File: src/rtl/wallace_pkg.sv
// Shared defaults and helpers for the Wallace-tree front end.
// Reduction depth helpers are evaluated at elaboration time to size the CSA tree.
package wallace_pkg;

    localparam int W_DEF     = 4;
    localparam int TAG_W_DEF = 4;

    typedef logic [2*W_DEF-1:0] row_t;

    // Rows left after 'layers' levels of 3:2 reduction, starting from n rows.
    function automatic int rows_after(input int n, input int layers);
        int r;
        r = n;
        for (int l = 0; l < layers; l++) begin
            if (r > 2) begin
                r = r - (r / 3);
            end
        end
        return r;
    endfunction

    // Number of 3:2 levels needed to bring n rows down to two.
    function automatic int csa_layers(input int n);
        int r;
        int l;
        r = n;
        l = 0;
        while (r > 2) begin
            r = r - (r / 3);
            l = l + 1;
        end
        return l;
    endfunction

endpackage

File: src/rtl/wallace_reduce_pipe_csa_row.sv
// csa_row: N-bit row of full adders. Three rows in, a sum row and a carry row
// already shifted to its weight out; the carry out of the top bit is dropped.
module csa_row #(
    parameter int N = 8
) (
    input  logic [N-1:0] x_i,
    input  logic [N-1:0] y_i,
    input  logic [N-1:0] z_i,
    output logic [N-1:0] sum_o,
    output logic [N-1:0] carry_o
);

    logic [N-1:0] maj;

    assign sum_o   = x_i ^ y_i ^ z_i;
    assign maj     = (x_i & y_i) | (x_i & z_i) | (y_i & z_i);
    assign carry_o = {maj[N-2:0], 1'b0};

endmodule

File: src/rtl/wallace_reduce_pipe.sv
// wallace_reduce_pipe: two-stage partial-product + carry-save reduction pipeline.
// Stage 1 registers the partial-product array, stage 2 registers the two reduced rows.
// Build option: define WALLACE_SIGNED_EN for two's complement (Baugh-Wooley) operands.
module wallace_reduce_pipe
    import wallace_pkg::*;
#(
    parameter int W     = W_DEF,
    parameter int TAG_W = TAG_W_DEF
) (
    input  logic               clk,
    input  logic               rst,
    input  logic               in_valid,
    output logic               in_ready,
    input  logic [W-1:0]       a,
    input  logic [W-1:0]       b,
    input  logic [TAG_W-1:0]   in_tag,
    output logic               out_valid,
    input  logic               out_ready,
    output logic [2*W-1:0]     row_s,
    output logic [2*W-1:0]     row_c,
    output logic [TAG_W-1:0]   out_tag
);

`ifdef WALLACE_SIGNED_EN
    // The Baugh-Wooley correction constant rides along as one extra row.
    localparam int N_ROWS = W + 1;
    localparam logic [2*W-1:0] BW_CONST = ((2*W)'(1) << W) | ((2*W)'(1) << (2*W-1));
`else
    localparam int N_ROWS = W;
`endif
    localparam int LAYERS = csa_layers(N_ROWS);

    logic [W-1:0][2*W-1:0] pp_d;
    logic [W-1:0][2*W-1:0] pp_q;
    logic [TAG_W-1:0]      tag1_q;
    logic                  v1_q;

    logic [2*W-1:0]        row_s_d;
    logic [2*W-1:0]        row_c_d;
    logic [2*W-1:0]        row_s_q;
    logic [2*W-1:0]        row_c_q;
    logic [TAG_W-1:0]      tag2_q;
    logic                  v2_q;

    logic                  adv2;

    // Stage 2 drains when empty or when the final adder takes the rows; stage 1 follows it.
    assign adv2     = !v2_q || out_ready;
    assign in_ready = !v1_q || adv2;

    // Partial-product array, with sign-bit inversions for the signed build.
    always_comb begin
        pp_d = '0;
        for (int i = 0; i < W; i++) begin
            for (int j = 0; j < W; j++) begin
`ifdef WALLACE_SIGNED_EN
                pp_d[i][i+j] = (a[j] & b[i]) ^ ((j == W-1) != (i == W-1));
`else
                pp_d[i][i+j] = a[j] & b[i];
`endif
            end
        end
    end

    // Stage 1 valid: refilled whenever the stage can accept.
    always_ff @(posedge clk or posedge rst) begin
        if (rst) begin
            v1_q <= 1'b0;
        end else if (in_ready) begin
            v1_q <= in_valid;
        end
    end

    // Stage 1 data: loads only on an accepted pair.
    always_ff @(posedge clk or posedge rst) begin
        if (rst) begin
            pp_q   <= '0;
            tag1_q <= '0;
        end else if (in_ready && in_valid) begin
            pp_q   <= pp_d;
            tag1_q <= in_tag;
        end
    end

    // Carry-save tree: lvl[l] holds the rows entering reduction level l.
    logic [2*W-1:0] lvl [0:LAYERS][0:N_ROWS-1];

    genvar gi, gj, gk;
    generate
        for (gi = 0; gi < W; gi++) begin : g_lvl0
            assign lvl[0][gi] = pp_q[gi];
        end
`ifdef WALLACE_SIGNED_EN
        assign lvl[0][W] = BW_CONST;
`endif
        for (gi = 0; gi < LAYERS; gi++) begin : g_layer
            localparam int N_IN  = rows_after(N_ROWS, gi);
            localparam int N_GRP = N_IN / 3;
            localparam int N_OUT = N_IN - N_GRP;
            for (gj = 0; gj < N_GRP; gj++) begin : g_grp
                csa_row #(.N(2*W)) u_csa (
                    .x_i     (lvl[gi][3*gj]),
                    .y_i     (lvl[gi][3*gj+1]),
                    .z_i     (lvl[gi][3*gj+2]),
                    .sum_o   (lvl[gi+1][2*gj]),
                    .carry_o (lvl[gi+1][2*gj+1])
                );
            end
            for (gk = 2*N_GRP; gk < N_ROWS; gk++) begin : g_pass
                if (gk < N_OUT) begin : g_keep
                    // Rows left over from the grouping move down unchanged.
                    assign lvl[gi+1][gk] = lvl[gi][gk+N_GRP];
                end else begin : g_zero
                    assign lvl[gi+1][gk] = '0;
                end
            end
        end
    endgenerate

    assign row_s_d = lvl[LAYERS][0];
    assign row_c_d = lvl[LAYERS][1];

    // Stage 2 valid: takes stage 1's valid whenever it advances.
    always_ff @(posedge clk or posedge rst) begin
        if (rst) begin
            v2_q <= 1'b0;
        end else if (adv2) begin
            v2_q <= v1_q;
        end
    end

    // Stage 2 data: loads only when advancing with a valid stage-1 entry.
    always_ff @(posedge clk or posedge rst) begin
        if (rst) begin
            row_s_q <= '0;
            row_c_q <= '0;
            tag2_q  <= '0;
        end else if (adv2 && v1_q) begin
            row_s_q <= row_s_d;
            row_c_q <= row_c_d;
            tag2_q  <= tag1_q;
        end
    end

    assign out_valid = v2_q;
    assign row_s     = row_s_q;
    assign row_c     = row_c_q;
    assign out_tag   = tag2_q;

endmodule

File: config.mk
export PLATFORM = asap7
export DESIGN_NAME = wallace_reduce_pipe
export DESIGN_NICKNAME = d
export VERILOG_FILES = /design/src/rtl/wallace_pkg.sv /design/src/rtl/wallace_reduce_pipe_csa_row.sv /design/src/rtl/wallace_reduce_pipe.sv
export SDC_FILE = /design/constraint.sdc
export NUM_CORES = 1
export LEC_CHECK = 0
export BUFFER_PORTS_ARGS = -buffer_cell BUFx2_ASAP7_75t_R
export CORE_AREA = 1 1 9.5 10.5
export CORNER = BC
export DETAILED_ROUTE_END_ITERATION = 16
export DIE_AREA = 0 0 10.5 11.5
export PLACE_DENSITY = 0.53
export SETUP_SLACK_MARGIN = 30.0
export SLEW_MARGIN = 40
export SYNTH_ARGS = -nofsm -noshare
export SYNTH_HDL_FRONTEND = slang
export SYNTH_SLANG_ARGS = --single-unit
File: constraint.sdc
# times in ps, capacitances in fF
create_clock -name clk -period 230 [get_ports clk]
set_input_delay 46 -clock clk [delete_from_list [all_inputs] [get_ports clk]]
set_output_delay 46 -clock clk [all_outputs]
set_load 5 [all_outputs]
==> flow_metrics.env, run 1 <==
export IMPL_num_vias=1673
export IMPL_crit_family="flip-flops"
export IMPL_setup_tns_ps=0
export IMPL_start_util_pct=34.3
export IMPL_gp_congestion=0.506
export IMPL_dpl_hpwl_um=354
export IMPL_grt_max_degree=38
export IMPL_fp_coreArea_um2=77.3
export IMPL_io_pins=38
export IMPL_cts_resized=0
export IMPL_ys_types=25
export IMPL_power_frac_clock_pct=20.3
export IMPL_leakagePower_nw=14.0
export IMPL_tightest_slew_ps=99.9
export IMPL_clock_path_buffers=2
export IMPL_dp_cells=309
export IMPL_cts_max_level=2
export IMPL_r2r_slack_ps=45
export IMPL_wl_um=478
export IMPL_drive_gt1_share_pct=35.6
export IMPL_clkTransAtPathRegs_ps=24
export IMPL_dr_pass1_iters=2
export IMPL_max_cap_violations=0
export IMPL_cp_slowest_cell="DFFASRHQNx1"
export IMPL_end_kind="output pin"
export IMPL_ys_ff_latch=37
export IMPL_syn_inst=180
export IMPL_std_cell_rows=34
export IMPL_pwr_share_seq_pct=42.7
export IMPL_required_ps=184
export IMPL_ant_nets=0
export IMPL_finalCritPeriodShare_pct=83.7
export IMPL_slew_viol_final=0
export IMPL_synth_area_um2=26.5
export IMPL_track_usage_pct=4.98
export IMPL_finalSetupViolCount=0
export IMPL_skew_ps=3.45
export IMPL_p_int_mw=0.404
export IMPL_overflow=0
export IMPL_hold_violations=0
export IMPL_drc=0
export IMPL_dpl_worst_slack_ps=43.2
export IMPL_p_sw_mw=0.233
export IMPL_first_iter_violations=44
export IMPL_synth_area_leaders="DFFASRHQNx1 53%, OA21x2 7.3%, INVx1 6.8%"
export IMPL_max_slew_margin_rel_pct=68.8
export IMPL_synth_top_cell_area_share_pct=52.9
export IMPL_die_height_um=11.5
export IMPL_antenna_cells=0
export IMPL_port_buffers=32
export IMPL_most_common_layout_cells="41 x INVx1, 38 x BUFx2, 37 x DFFASRHQNx1, 37 x TIEHIx1, 19 x OA21x2"
export IMPL_clock_root_buffer="BUFx2"
export IMPL_crit_fanout=3
export IMPL_arrival_ps=147
export IMPL_rsz0062_at_grt="false"
export IMPL_setup_slack_ps=37.4
export IMPL_syn_avg_cell_area_um2=0.147
export IMPL_yosys_warnings=1
export IMPL_die_area_um2=121
export IMPL_power_density_nw_per_um2=19700
export IMPL_cp_cell_sequence="OR3x2, BUFx2"
export IMPL_wl_per_cell_um=1.50
export IMPL_grt_pass1_wl_um=761
export IMPL_synth_seq_area_share_pct=52.9
export IMPL_fin_crit_ps=193
export IMPL_cp_slowest_stage_delay_ps=54
export IMPL_area_delta_synth_final_pct=22.0
export IMPL_post_drt_via_cell_ratio=5.26
export IMPL_max_freq_mhz=5190
export IMPL_layout_cells_non_filler=318
export IMPL_dieWidth_um=10.5
export IMPL_final_common_cell="INVx1"
export IMPL_crit_path_start_kind="flop"
export IMPL_cts_buffers=5
export IMPL_worstSetupPathType="flop to output pin"
export IMPL_status="finished clean"
export IMPL_postCtsHoldBufs=0
export IMPL_insertion_delay_ps=38
export IMPL_min_path_type="primary input to flop"
export IMPL_vdd_drop_max_mv=3.23
export IMPL_cts_tree="done"
export IMPL_swShare_pct=36.6
export IMPL_grt_pass1_vias=1592
export IMPL_p_comb_share_pct=37.0
export IMPL_clock_sinks=37
export IMPL_cp_num_buf_inv=1
export IMPL_final_nets=271
export IMPL_yosys_area_top_type="DFFASRHQNx1"
## logic make-up (layout without fill, tap and decap cells)
family	Yosys count	in the layout	synth area share, %
buffers and inverters	54	84	11.3
AO/OA/AOI/OAI	44	44	17.7
flip-flops	37	37	52.9
AND/OR/NAND/NOR	36	36	12.8
adder cells (fa/ha/maj)	5	5	3.85
other	2	42	0.330
XOR/XNOR	2	2	1.21
## area by class of cell
cell class                 instances  area [um^2]
clock buffer                       7        0.612
inverter                          41         1.79
tie                               42         1.84
multi-input combinational         87         9.43
timing repair buffer              36         2.68
sequential                        37         14.0
tap                               68         1.98
fill                             455         45.0
## worst reg2reg max path, stage delays in order (launching register included)
cell	delay [ps]
DFFASRHQNx1	53
FAx1	63
OA21x2	25
OR4x1	27
OA21x2	14
## Yosys cell counts (all sizes together)
library cell / instances
NAND2: 1
AOI21: 6
OAI21: 1
INV: 41
OR4: 1
FA: 5
NOR2: 3
NOR3: 1
OA31: 1
TIELO: 1
XOR2: 2
OR3: 8
AND3: 16
BUF: 13
TIEHI: 1
OR5: 1
AO21: 17
OR2: 5
DFFASRHQN: 37
OA21: 19
## power groups by stage
stage                     logic, mW  clock network, mW  registers, mW
after floorplan               0.193                  0          0.276
final                         0.236              0.130          0.272
after global placement        0.234                  0          0.279
after global routing          0.247              0.137          0.274
after CTS                     0.237              0.132          0.273
after detailed placement      0.235                  0          0.280
## path summary, 6_finish.rpt
| check | startpoint | end | cells after the start |
|---|---|---|---|
| worst max-delay path | out_valid$_DFFE_PP0P_ | in_ready | 2 |
| worst min-delay path | in_tag[0] | tag1_q[0]$_DFFE_PP0P_ | 2 |
| worst max register to register | lvl[82]$_DFFE_PP0P_ | row_s[2]$_DFFE_PP0P_ | 4 |
| worst min register to register | row_c[3]$_DFFE_PP0P_ | row_c[3]$_DFFE_PP0P_ | 1 |
| max in group asynchronous | rst | lvl[76]$_DFFE_PP0P_ | 3 |
| min in group asynchronous | rst | tag1_q[1]$_DFFE_PP0P_ | 3 |
## state kept, by name, indices dropped and copies added (netlist names)
| register | count |
|---|---|
| tag1_q | 4 |
| v1_q | 1 |
| row_c | 4 |
| lvl | 16 |
| row_s | 7 |
| out_tag | 4 |
| out_valid | 1 |
## per-layer routing
layer  share of wire (%)  GRT usage (%)  wire length, um
M7                     0              0                0
M6                     0              0                0
M5                   5.6           2.66               27
M4                   6.7           1.94               32
M3                    44           8.65              210
M2                    44           11.6              208
## metrics by stage
stage / utilization, % / hold slack [ps] / instance area, um^2 / total power, mW
2_1_floorplan: - / 36.9 / 28.3 / 0.469
3_3_place_gp: 40.8 / 38.5 / 31.6 / 0.514
3_5_place_dp: 40.8 / 39.0 / 31.6 / 0.515
4_1_cts: 41.7 / 18.8 / 32.3 / 0.642
5_1_grt: 41.9 / 17.2 / 32.4 / 0.659
6_report: 41.9 / 19.2 / 32.4 / 0.637
## repair_timing
action / 4_1_cts / 5_1_grt
cloned: 0 / 0
setup buffers: 1 / 1
endpoints found under the setup margin: 1 / 1
No activity file was read; power rests on OpenSTA's default activity.
==> run 2, diff against run 1 <==
ABC_AREA = 1   (was not set)
CORE_AREA = 1 1 10.1 11.2   (was 1 1 9.5 10.5)
DIE_AREA = 0 0 11.1 12.2   (was 0 0 10.5 11.5)
PLACE_DENSITY = 0.52   (was 0.53)
clock period = 200 ps   (was 230 ps; I/O delays follow)
==> run 2 against run 1 <==
Against the previous run: largest power group unchanged; register-to-register slack worse by 19 ps; non-clock buffer count up 11; sequential power rose by 11%; die area up 12%; largest cell class unchanged; clock skew is 0.60 ps higher; critical path type is now flop to flop.
==> flow_metrics.env, run 2 <==
export IMPL_grt_pass1_vias=1831
export IMPL_grt_max_degree=38
export IMPL_clock_root_buffer="BUFx2"
export IMPL_port_buffers=32
export IMPL_cp_num_buf_inv=1
export IMPL_grt_pass1_wl_um=823
export IMPL_synth_top_cell_area_share_pct=45.8
export IMPL_crit_fanout=2
export IMPL_max_slew_margin_rel_pct=72.1
export IMPL_finalSetupViolCount=0
export IMPL_gp_congestion=0.509
export IMPL_track_usage_pct=4.76
export IMPL_clkTransAtPathRegs_ps=26
export IMPL_skew_ps=4.05
export IMPL_swShare_pct=38.2
export IMPL_syn_avg_cell_area_um2=0.137
export IMPL_synthTopCellsByCount="53 x NAND2x1, 47 x INVx1, 39 x OAI21x1"
export IMPL_dr_pass1_iters=2
export IMPL_syn_inst=223
export IMPL_synth_area_leaders="DFFASRHQNx1 46%, NAND2x1 15%, OAI21x1 15%"
export IMPL_num_vias=1850
export IMPL_power_frac_clock_pct=25.7
export IMPL_cp_slowest_stage_delay_ps=53
export IMPL_dieWidth_um=11.1
export IMPL_slew_viol_final=0
export IMPL_cts_buffers=5
export IMPL_first_iter_violations=5
export IMPL_insertion_delay_ps=39
export IMPL_synth_seq_area_share_pct=45.8
export IMPL_m4_usage_pct=1.84
export IMPL_fin_crit_ps=174
export IMPL_hold_violations=0
export IMPL_post_drt_via_cell_ratio=4.89
export IMPL_largest_reg_flops=16
export IMPL_die_height_um=12.2
export IMPL_cp_slowest_cell="DFFASRHQNx1"
export IMPL_dpl_hpwl_um=367
export IMPL_grt_use_m2_pct=10.5
export IMPL_final_nets=324
export IMPL_std_cell_rows=37
export IMPL_overflow=0
export IMPL_wl_per_cell_um=1.27
export IMPL_cts_max_level=2
export IMPL_async_reset_ff_share_pct=100
export IMPL_crit_family="adder cells"
export IMPL_ant_nets=0
export IMPL_p_comb_share_pct=36.0
export IMPL_arrival_ps=209
export IMPL_antenna_cells=0
export IMPL_clock_path_buffers=2
export IMPL_synth_top_flop_cell="DFFASRHQNx1"
export IMPL_p_int_mw=0.488
export IMPL_worstSetupPathType="flop to flop"
export IMPL_p_total_mw=0.790
export IMPL_yosys_warnings=1
export IMPL_synth_area_um2=30.6
export IMPL_clock_sinks=37
export IMPL_vdd_drop_max_mv=4.20
export IMPL_crit_path_start_kind="flop"
export IMPL_area_delta_synth_final_pct=23.6
export IMPL_power_density_nw_per_um2=20900
export IMPL_io_pins=38
export IMPL_finalCritPeriodShare_pct=87.0
export IMPL_rsz0062_at_grt="true"
export IMPL_drc=0
export IMPL_min_path_type="primary input to flop"
export IMPL_required_ps=235
export IMPL_m3_usage_pct=9.14
export IMPL_status="finished clean"
export IMPL_drive_gt1_share_pct=25.3
export IMPL_wl_um=479
export IMPL_yosys_area_top_type="DFFASRHQNx1"
export IMPL_cp_cell_sequence="FAx1, INVx1, FAx1, NAND2x1, OAI21x1"
export IMPL_top_usage_layer="M2"
export IMPL_most_common_layout_cells="53 x NAND2x1, 46 x INVx1, 39 x OAI21x1"
export IMPL_end_kind="flop"
export IMPL_pwr_share_seq_pct=38.3
export IMPL_final_common_cell="NAND2x1"
export IMPL_cts_tree="done"
export IMPL_yosysMostFrequentCell="NAND2x1"
export IMPL_die_area_um2=135
export IMPL_max_freq_mhz=5750
export IMPL_leakagePower_nw=17.5
export IMPL_ys_ff_latch=37
export IMPL_crit_top_cell="FAx1"
export IMPL_start_util_pct=33.8
export IMPL_ys_types=19
export IMPL_fp_coreArea_um2=90.6
export IMPL_max_cap_violations=0
export IMPL_setup_tns_ps=0
export IMPL_postCtsHoldBufs=0
export IMPL_tightest_slew_ps=89.4
export IMPL_p_sw_mw=0.302
[run 2: final cells by class]
cell class                 count  area [um^2]
inverter                      47         2.07
tap                           74         2.16
timing repair buffer          47         3.88
sequential                    37         14.0
fill                         506         52.8
tie                           42         1.84
multi-input combinational    123         12.9
clock buffer                   8        0.948
[run 2: timing repair]
action,CTS,global route
setup buffers,3,4
pin swaps,1,2
resized for setup,4,2
endpoints found under the setup margin,3,10
[run 2: path summary, 6_finish.rpt]
path	cells past startpoint	to	start	slack, ps
worst max-delay path	5	row_s[3]$_DFFE_PP0P_	lvl[75]$_DFFE_PP0P_	26
worst min-delay path	2	out_valid$_DFFE_PP0P_	out_ready	8
worst max register to register	5	row_s[3]$_DFFE_PP0P_	lvl[75]$_DFFE_PP0P_	26
worst min register to register	1	row_s[6]$_DFFE_PP0P_	row_s[6]$_DFFE_PP0P_	38
max in group asynchronous	3	lvl[46]$_DFFE_PP0P_	rst	151
min in group asynchronous	3	out_tag[2]$_DFFE_PP0P_	rst	24
[run 2: kinds of logic (layout without fill, tap and decap cells)]
logic type / after synthesis / count (layout) / share of synthesized area [%]
xor gates and xnor gates: 3 / 3 / 1.57
buffers and inverters: 61 / 102 / 11.7
DFF: 37 / 37 / 45.8
and+or+nand+nor: 74 / 74 / 21.8
other: 2 / 42 / 0.286
AOI/OAI and AO/OA: 41 / 41 / 15.5
adders and majority gates: 5 / 5 / 3.33
[run 2: power by group through the flow]
stage,clock network (mW),logic (mW),registers [mW]
2_1_floorplan,0,0.231,0.307
5_1_grt,0.216,0.301,0.306
3_3_place_gp,0,0.277,0.311
6_report,0.203,0.284,0.302
4_1_cts,0.208,0.284,0.303
3_5_place_dp,0,0.278,0.312
[run 2: layer usage]
metal	vias up	wire (um)
M7	-	0
M6	0	0
M5	0	22
M4	26	37
M3	71	228
M2	998	189
M1	755	-
[run 2: metrics by stage]
step / cells / utilization [%] / hold WS, ps / cell area [um^2] / setup WS [ps]
6_report: 378 / 41.7 / 8.15 / 37.8 / 26.0
3_3_place_gp: 363 / 39.9 / 38.1 / 36.1 / 32.2
4_1_cts: 374 / 41.3 / 7.67 / 37.4 / 25.1
2_1_floorplan: 263 / - / 35.6 / 32.4 / 34.1
5_1_grt: 378 / 41.7 / 5.86 / 37.8 / 19.1
3_5_place_dp: 363 / 39.9 / 38.1 / 36.1 / 27.8
